File: src/rtl/serial_add_ctrl_pkg.sv
// -----------------------------------------------------------------------------
// serial_add_ctrl_pkg
//   Shared definitions for the bit-serial adder controller.
//   It holds the controller state encoding (ST_IDLE, ST_RUN, ST_DONE) and the
//   default sizing parameters.
// -----------------------------------------------------------------------------
package serial_add_ctrl_pkg;

  typedef enum logic [1:0] {
    ST_IDLE = 2'd0,
    ST_RUN  = 2'd1,
    ST_DONE = 2'd2
  } state_t;

  localparam int DEF_WIDTH = 8;
  localparam int DEF_CNT_W = 4;

endpackage

File: src/rtl/serial_add_ctrl_full_adder.sv
// -----------------------------------------------------------------------------
// full_adder
//   One-bit full adder. It is the entire arithmetic datapath of the serial adder.
// Ports:
//   a, b  in   operand bits
//   cin   in   carry in
//   sum   out  a ^ b ^ cin
//   cout  out  majority(a, b, cin)
// -----------------------------------------------------------------------------
module full_adder (
  input  logic a,
  input  logic b,
  input  logic cin,
  output logic sum,
  output logic cout
);

  assign sum  = a ^ b ^ cin;
  assign cout = (a & b) | (a & cin) | (b & cin);

endmodule

File: src/rtl/serial_add_ctrl.sv
// -----------------------------------------------------------------------------
// serial_add_ctrl
//   Bit-serial adder controller. It accepts two WIDTH-bit operands and a
//   carry-in through a valid/ready handshake. It adds them LSB-first, one bit
//   per clock, through a single full_adder. It presents {out_cout, out_sum} on
//   a valid/ready output handshake.
//
//   Optional build macro: SERIAL_ADD_SUB_EN
//     When this macro is defined, the block has an extra in_sub input. If
//     in_sub is 1 at accept, the block computes in_a - in_b. In that case
//     out_cout is NOT borrow.
//
// Ports:
//   clk        in   system clock, rising edge
//   rst        in   synchronous active-high reset
//   in_valid   in   operand set valid
//   in_ready   out  high only in IDLE
//   in_a/in_b  in   WIDTH-bit operands
//   in_cin     in   carry into bit 0
//   in_sub     in   subtract select (only with SERIAL_ADD_SUB_EN)
//   out_valid  out  result valid (DONE)
//   out_ready  in   consumer accepts result
//   out_sum    out  WIDTH-bit sum
//   out_cout   out  carry out of the MSB
//   busy       out  high in RUN or DONE
//
// State  | meaning
// -------+-----------------------------------------------------------
// IDLE   | waiting for operands, in_ready=1
// RUN    | one bit added per cycle, count = index of current bit
// DONE   | result held, out_valid=1 until out_ready
// -----------------------------------------------------------------------------
module serial_add_ctrl
  import serial_add_ctrl_pkg::*;
#(
  parameter int WIDTH = DEF_WIDTH,
  parameter int CNT_W = DEF_CNT_W
) (
  input  logic             clk,
  input  logic             rst,
  input  logic             in_valid,
  output logic             in_ready,
  input  logic [WIDTH-1:0] in_a,
  input  logic [WIDTH-1:0] in_b,
  input  logic             in_cin,
`ifdef SERIAL_ADD_SUB_EN
  input  logic             in_sub,
`endif
  output logic             out_valid,
  input  logic             out_ready,
  output logic [WIDTH-1:0] out_sum,
  output logic             out_cout,
  output logic             busy
);

  localparam logic [CNT_W-1:0] LAST_CNT = CNT_W'(WIDTH - 1);
  localparam logic [CNT_W-1:0] CNT_MAX  = {CNT_W{1'b1}};

  state_t           state_q;
  state_t           state_d;
  logic [WIDTH-1:0] a_sr;
  logic [WIDTH-1:0] b_sr;
  logic [WIDTH-1:0] sum_sr;
  logic             carry_q;
  logic [CNT_W-1:0] count_q;

  logic             accept;
  logic             step;
  logic             fa_sum;
  logic             fa_cout;
  logic [WIDTH-1:0] b_load;
  logic             cin_load;

  // Subtraction is a + ~b + 1. Only the load values change, so the serial
  // datapath is the same in both builds.
`ifdef SERIAL_ADD_SUB_EN
  assign b_load   = in_sub ? ~in_b : in_b;
  assign cin_load = in_sub ? 1'b1  : in_cin;
`else
  assign b_load   = in_b;
  assign cin_load = in_cin;
`endif

  always_ff @(posedge clk) begin
    if (rst) begin
      state_q <= ST_IDLE;
    end else begin
      state_q <= state_d;
    end
  end

  always_comb begin
    state_d = state_q;
    accept  = 1'b0;
    step    = 1'b0;
    case (state_q)
      ST_IDLE: begin
        if (in_valid) begin
          accept  = 1'b1;
          state_d = ST_RUN;
        end
      end
      ST_RUN: begin
        step = 1'b1;
        // The last bit is added in the same cycle that the state moves to DONE.
        if (count_q == LAST_CNT) begin
          state_d = ST_DONE;
        end
      end
      ST_DONE: begin
        if (out_ready) begin
          state_d = ST_IDLE;
        end
      end
      default: state_d = ST_IDLE;
    endcase
  end

  full_adder u_fa (
    .a    (a_sr[0]),
    .b    (b_sr[0]),
    .cin  (carry_q),
    .sum  (fa_sum),
    .cout (fa_cout)
  );

  always_ff @(posedge clk) begin
    if (rst) begin
      a_sr    <= '0;
      b_sr    <= '0;
      sum_sr  <= '0;
      carry_q <= 1'b0;
      count_q <= '0;
    end else if (accept) begin
      a_sr    <= in_a;
      b_sr    <= b_load;
      sum_sr  <= '0;
      carry_q <= cin_load;
      count_q <= '0;
    end else if (step) begin
      sum_sr  <= {fa_sum, sum_sr[WIDTH-1:1]};
      carry_q <= fa_cout;
      a_sr    <= a_sr >> 1;
      b_sr    <= b_sr >> 1;
      if (count_q != CNT_MAX) begin
        count_q <= count_q + CNT_W'(1);
      end
    end
  end

  assign in_ready  = (state_q == ST_IDLE);
  assign out_valid = (state_q == ST_DONE);
  assign busy      = (state_q == ST_RUN) || (state_q == ST_DONE);
  assign out_sum   = sum_sr;
  assign out_cout  = carry_q;

endmodule
File: config.mk
export PLATFORM = asap7
export DESIGN_NAME = serial_add_ctrl
export DESIGN_NICKNAME = d
export VERILOG_FILES = /design/src/rtl/serial_add_ctrl_pkg.sv /design/src/rtl/serial_add_ctrl_full_adder.sv /design/src/rtl/serial_add_ctrl.sv
export SDC_FILE = /design/constraint.sdc
export NUM_CORES = 1
export LEC_CHECK = 0
export ABC_CLOCK_PERIOD_IN_PS = 281
export BUFFER_PORTS_ARGS = -buffer_cell BUFx2_ASAP7_75t_R
export CORE_ASPECT_RATIO = 1.75
export CORE_UTILIZATION = 55
export CORNER = BC
export CTS_CLUSTER_DIAMETER = 10
export CTS_CLUSTER_SIZE = 16
export DETAILED_ROUTE_END_ITERATION = 12
export GPL_TIMING_DRIVEN = 1
export PLACE_DENSITY = 0.75
export SLEW_MARGIN = 40
export SYNTH_ARGS = -nofsm -noshare
export SYNTH_HDL_FRONTEND = slang
export SYNTH_SLANG_ARGS = --single-unit
File: constraint.sdc
# times in ps, capacitances in fF
create_clock -name clk -period 281 [get_ports clk]
set_clock_uncertainty 5 [all_clocks]
set_input_delay 14.05 -clock clk [delete_from_list [all_inputs] [get_ports clk]]
set_output_delay 14.05 -clock clk [all_outputs]
set_load 0.5 [all_outputs]
==> results of run 1 <==
==> through the flow <==
step / cell area (um^2) / hold slack, ps / util (%)
floorplan: 25.22 / 3.784 / -
global placement: 27.77 / 17.09 / 63.33
detailed placement: 27.77 / 17.34 / 63.33
CTS: 29.98 / 6.241 / 68.35
global route: 29.98 / 5.352 / 68.35
finish: 29.98 / 6.047 / 68.35
==> routing by layer <==
metal / GRT usage (%) / share of wire [%] / wire length (um) / vias up
M1: - / - / - / 751
M2: 14.78 / 34 / 164 / 968
M3: 16.40 / 53 / 253 / 98
M4: 3.458 / 8.8 / 42 / 15
M5: 2.612 / 3.2 / 15 / 0
M6: 0 / 0 / 0 / 0
M7: 0 / 0 / 0 / -
==> cell type report <==
| class | instances | area share (%) |
|---|---|---|
| sequential | 31 | 30.16 |
| tap | 64 | 6.226 |
| timing repair buffer | 49 | 12.01 |
| clock buffer | 8 | 3.696 |
| multi-input combinational | 114 | 43.09 |
| inverter | 32 | 4.815 |
==> synthesized netlist by cell type, types with 4 or more instances <==
cell      number
AND3x1        29
AO21x1         7
BUFx2          9
BUFx3          4
DFFHQNx1      31
INVx1         30
NOR2x1         7
OA211x2       26
OA21x2        15
OA31x2         9
OR3x1          4
==> worst paths after layout <==
path | slack, ps | end
worst max-delay path | 61 | in_ready
worst min-delay path | 6 | b_sr[7]$_SDFFE_PP0P_
worst max register to register | 79 | b_sr[2]$_SDFFE_PP0P_
worst min register to register | 37 | out_sum[7]$_SDFFE_PP0P_
==> sequential cells by signal, summed over array words and instances (netlist names) <==
signal and count:
out_cout 1, b_sr 8, out_sum 8, a_sr 8, state_q 2, count_q 4
==> critical path: stages, from the launching register on <==
cell	delay, ps
DFFHQNx1	77
BUFx3	36
AND2x4	26
BUFx2	16
==> layout by cell type, fill, tap and decap left out, types with 4 or more instances in the layout <==
cell type | Yosys | routed
BUFx2 | 9 | 53
OR3x1 | 4 | 4
OA31x2 | 9 | 9
NOR2x1 | 7 | 7
INVx1 | 30 | 30
OA211x2 | 26 | 26
DFFHQNx1 | 31 | 31
AO21x1 | 7 | 7
OA21x2 | 15 | 15
AND3x1 | 29 | 29
==> where the power goes <==
| group | switching (mW) | total (mW) | internal (mW) |
|---|---|---|---|
| registers | 0.00508 | 0.182 | 0.177 |
| logic | 0.0331 | 0.0711 | 0.0380 |
| clock network | 0.0601 | 0.159 | 0.0994 |
==> logic make-up after synthesis <==
family / count (synthesis)
AOI/OAI and AO/OA: 61
and+or+nand+nor: 51
buffers and inverters: 49
DFF: 31
xor gates and xnor gates: 1
adders and majority gates: 1
==> summary by stage, run 1 <==
Routing
After detailed routing, the number of remaining DRC violations is 0. The vias per cell is 6.148. The total detailed-routing wirelength is 476 um. The number of optimization iterations in the first detailed-route pass is 2. The count of nets left with antenna violations once routing finished came out at 0.

The final route contains 1832 vias. Dividing the detail-routed wire length by the instance count gives 1.597 um. After the first detailed-routing iteration, the DRC count stood at 34.

CTS
The number of buffers inserted to repair setup after CTS is 0. TritonCTS built the clock tree. The post-CTS resize count is 0.

The CTS H-tree depth is 2. Counting every sink on the clock net gives 31. The maximum count of clock buffers along a single path is 2. The root buffer cell is BUFx2. Buffers inserted to repair hold after CTS numbered 15.

Clock latency on the worst-skew pair, taken at its later pin, is 38 ps. Clock-pin slew was measured on the worst setup and hold paths at 25 ps. Counting the buffers created by CTS gives 5.

Yosys
The net count of the mapped netlist is 216. In the synthesized netlist the dominant register cell turns out to be DFFHQNx1. The share of the yosys chip area belonging to registers is 35.84%. The share of the synthesized area in the top cell type is 35.84%. The synthesized netlist occupies a cell area of 25.22 um^2. By area the synthesized netlist is led by DFFHQNx1, OA211x2, AND3x1, OA31x2, OA21x2. The average footprint of a synthesized cell is 0.1300 um^2. Summing the areas of all fa, ha and maj instances in the mapped netlist gives 0.8092% of the synthesized area.

The synthesized netlist contains 26 unique library cells. The main combinational cell family by area after synthesis is compound AO/OA/AOI/OAI gates. For this run, the number of Yosys warnings is 1.

The synthesized netlist devotes 19.13% of its cell area to simple gates. The synthesized-area fraction occupied by xor and xnor cells is 0.6358%. The synthesized flop and latch total is 31. The number of standard cells after synthesis is 194. The synthesized netlist devotes 30.64% of its cell area to compound gates. Of all cell types, the one taking the most synthesized area is DFFHQNx1. For this run, asynchronously set or reset flops after synthesis account for 0%.

Critical path
Data on the critical path arrives at its endpoint at 201 ps. The required arrival time at the worst endpoint is 262 ps. The element type at the critical path end is an output port. The length in cells of the worst reg-to-reg path is 4. Along the worst path, the maximum fanout reaches 20. In this run the critical register-to-register path is launched from state_q[1]$_SDFFE_PP0P_. By startpoint and endpoint, the worst setup path is classified as reg -> out. STA classifies the critical path startpoint as a flip-flop. In this run the worst setup path begins at state_q[1]$_SDFFE_PP0P_.

Global route
The maximum number of pins on one net before global-route repair is 35. The number of global-route vias before repair is 1861. The total track usage is 7.711%. The first-pass GRT wire length is 792 um. For this run the aggregate overflow at the end of global routing stands at 0.

Timing
The worst path uses 78.46% of the clock period. Setup repair after global routing left no endpoint under its margin. The post-layout minimum cycle time is 220.5 ps. Static timing analysis puts the maximum clock frequency at 4536 MHz.

Measured against its own limit, the worst slew margin works out to 68.60%. The setup TNS is 0 ps. The max-slew violation count is 0. The number of setup violations in the final report is 0. At the pin with the least slew margin, the transition time is 100.5 ps. The number of failing hold endpoints at the final stage is 0.

Setup slack on the critical path of the routed design comes to 60.52 ps.

Final layout
The antenna diode instance count is 0. The area growth from synthesis to layout is 18.85%. The count of fill cells added during filler insertion is 237. Across the whole layout, storage elements account for 9.040 um^2. The area of the multi-input gates is 12.92 um^2. The final layout contains 255 nets.

The count of cells in the finished layout, fillers not included, comes to 298. The fraction of layout cells with a size suffix above 1 is 48.72%.

Floorplanning
From left edge to right edge, the die measures 7.119 um. The die is 10.96 um tall. The area of the die is 78.01 um^2. In this run the core area contains 32 standard-cell rows. The effective utilization at floorplan is 57.51%. In this run the count of I/O pins placed on the die edge is 33.

The total area inside the core boundary comes to 43.86 um^2.

Placement
Input and output buffers added on the ports amount to 32. The final RePlAce weighted congestion is 0.5380. After detailed placement, the design holds a cell count of 275. Prior to clock tree synthesis, the placed netlist has a worst setup slack of 82.01 ps.

Detailed placement ended at an HPWL of 329.7 um.

Power and ir drop
The power density relative to cell area is 13780 mW/mm^2. In this run the static leakage power is 18.33 nW. The design draws 413.0 uW. Across the VDD grid, the largest voltage drop is 8234 uV.

Run status
The run finished with clean final reports.

Min path
The worst hold path cell count is 4. The min-delay analysis places its worst path in the category in -> reg. The critical hold path startpoint is in_b[7].

Run
Across the run, the number of max-cap violations was 0.
No activity file was read; power rests on OpenSTA's default activity.
==> run 2, diff against run 1 <==
- ABC_CLOCK_PERIOD_IN_PS: 281 -> 212
- clock period: 281 -> 212 ps (I/O delays scaled with it)
==> run 2 against run 1 <==
Critical path depth stayed put. Routed wire length down 1.5%. Non-clock buffer count grew 3. Sequential share of layout area rose by 0.12 points. Total power increased by 14%. Combinational power grew 35%. Sequential power rose by 33%. Clock-buffer cell count did not move. Worst hold slack worse by 2.1 ps. Flip-flop and latch count is the same. Design area shrank 0.39%. Die area unchanged. Critical endpoint is now busy.
==> summary by stage, run 2 (synthesis gave the netlist of run 1 again) <==
Run status
The flow ran to the end, and the final reports show no timing, DRC or antenna violations.

CTS
The tree is rooted in a BUFx2. The number of gates resized after CTS was 0. The clock tree synthesis step divided the H-tree into 2 levels. Clock tree synthesis inserted a total of 5 buffers. The CTS tree is done. Clock-pin slew was measured on the worst setup and hold paths at 22 ps.

In this run the deepest clock path goes through 2 buffers. The insertion delay of the later-clocked pin in the worst-skew pair is 36 ps. The number of buffers inserted to repair setup after CTS is 0. Counting every sink on the clock net gives 31.

Placement
The number of I/O port buffers is 32. After detailed placement, the total cell area comes to 28.10 um^2. Routability-driven placement finished with a final weighted congestion of 0.5242. The detailed-placement wirelength estimate is 332.4 um.

Timing
The transition at the pin with the smallest max-transition slack is 59.80 ps. After layout, the minimum clock period comes to 186.4 ps. The number of failing hold endpoints at the final stage is 0.

Setup violations remaining at the end of the flow were counted as 0. Hold is met by 3.994 ps. Static timing analysis puts the maximum clock frequency at 5366 MHz. Setup total negative slack on the finished layout was measured at 0 ps.

Setup repair after global routing left no endpoint under its margin. The max-slew violation count is 0. The portion of the clock cycle consumed by the worst path in the final layout is 87.91%. Measured against its own limit, the worst slew margin works out to 81.31%.

Global route
For this run the aggregate overflow at the end of global routing stands at 0. The first-pass GRT wire length is 768 um. The total track usage is 7.577%. The maximum number of pins on one net before global-route repair is 31.

The number of global-route vias before repair is 1808.

Critical path
The worst path arrival time is 171 ps. The cell family contributing the most delay on the critical path is flip-flops. At the worst endpoint, the required time is 196 ps. The critical path contains buffers and inverters numbering 2 combined. The worst setup path is launched from a flip-flop. In this design, the stage delay of the slowest critical-path cell is 55 ps.

By startpoint and endpoint, the worst setup path is classified as reg -> out. The maximum fanout count along the critical path is 20. The critical path goes through BUFx3, XOR2x2, BUFx2. The element type at the critical path end is an output port. For this design, the slowest cell found on the critical path is DFFHQNx1.

Routing
In the final routing, the length of wire on M2 measures 167 um. The final layout contains routed wiring with a total length of 469 um. In this run the remaining antenna-violating nets after routing total 0. The detailed router finished its first iteration with 61 violations.

The M4 wire length is 38 um. Using the TritonRoute via totals, the vias-per-cell ratio works out to 6.229. The number of optimization iterations in the first detailed-route pass is 2.

After detailed routing, the M3 layer carries 245 um of wire. The overall via count from detail_route is 1875. The routed length per instance is 1.558 um.

In the routed design, unresolved DRC markers number 0.

Final layout
The count of fill cells added during filler insertion is 232. The net count of the finished layout is 258. The post-route core utilization is 68.09%.

In the layout the commonest cells are BUFx2, DFFHQNx1, INVx1. Compared with the post-synthesis result, the final layout area differs by 18.38%. The most common cell after layout, fill and taps aside is BUFx2. Cells with a size suffix above 1 make up 49.37% of the layout. The repair_antennas step left the layout with diodes totalling 0. With fillers left out, the area of the finished cells amounts to 29.86 um^2.

Floorplanning
During I/O placement, the number of pins put on the boundary was 33. The y dimension of the die is 10.96 um. The horizontal die dimension is 7.119 um.

The number of standard-cell rows in the floorplan is 32. After floorplanning, the core was sized to cover 43.86 um^2. The area of the die is 78.01 um^2. The effective utilization at floorplan is 57.51%.

Power and ir drop
The peak supply drop is 5761 uV. Registers are responsible for 51.1% of the overall power. The share of total power dissipated in the clock network is 28.6%.

The analysis attributes to cell leakage a power of 18.20 nW. The switching component of the power is 125.4 uW. The completed layout was analyzed and its total power is 472.4 uW. Internal power comes to 347.0 uW. The switching part of the total power is 26.54%. Power spread over the standard cell area amounts to 15820 mW/mm^2. The combinational share of power is 20.3%.

Run
The count of max-cap constraint violations is 0.

Min path
The type of the tightest min-delay check is in -> reg.
==> run 2: changes by cell type in the layout (fill, tap and decap cells not counted), sizes merged <==
cell / before / now
BUF: 57 / 60
==> run 2: stage by stage <==
stage	setup WS, ps	instances
6_report	25.63	301
5_1_grt	20.59	301
4_1_cts	25.76	301
3_5_place_dp	38.69	278
3_3_place_gp	41.44	278
2_1_floorplan	54.01	194
==> run 2: what timing repair did <==
item / CTS / global route
endpoints found under the setup margin: 0 / 0
hold buffers: 15 / 0
endpoints found under the hold margin: 12 / 0
==> run 2: per-layer routing <==
metal	GRT usage, %	share of wire [%]
M7	0	0
M6	0	0
M5	2.560	3.6
M4	3.241	8.1
M3	15.90	52
M2	14.96	36
==> run 2: final timing paths <==
path                            depth (start not counted)  slack, ps                       to                     from
worst max-delay path                                    3         26                     busy  state_q[1]$_SDFFE_PP0P_
worst min-delay path                                    4          4     b_sr[7]$_SDFFE_PP0P_                  in_b[7]
worst max register to register                          4         41     b_sr[3]$_SDFFE_PP0P_  state_q[1]$_SDFFE_PP0P_
worst min register to register                          1         36  out_sum[7]$_SDFFE_PP0P_  out_sum[7]$_SDFFE_PP0P_
==> run 2: final cells by class <==
class / instances / area (um^2) / area share [%]
repair buffers: 52 / 3.922 / 13.13
clock buffers: 8 / 0.6707 / 2.246
multi-input cells: 114 / 12.92 / 43.26
well taps: 64 / 1.866 / 6.250
flip-flops and latches: 31 / 9.040 / 30.27
inverters: 32 / 1.443 / 4.834
==> run 2: power by group through the flow <==
stage	combinational [mW]	clock, mW	sequential (mW)
floorplan	0.0797	0	0.249
detailed placement	0.0900	0	0.250
CTS	0.0960	0.137	0.242
global placement	0.0891	0	0.250
global route	0.100	0.143	0.242
finish	0.0957	0.135	0.242
==> run 2: worst reg2reg max path, stage by stage, from the launching register on <==
cell      delay (ps)
DFFHQNx1          55
BUFx3             33
AND2x4            27
AND3x1            22
OA31x2            21
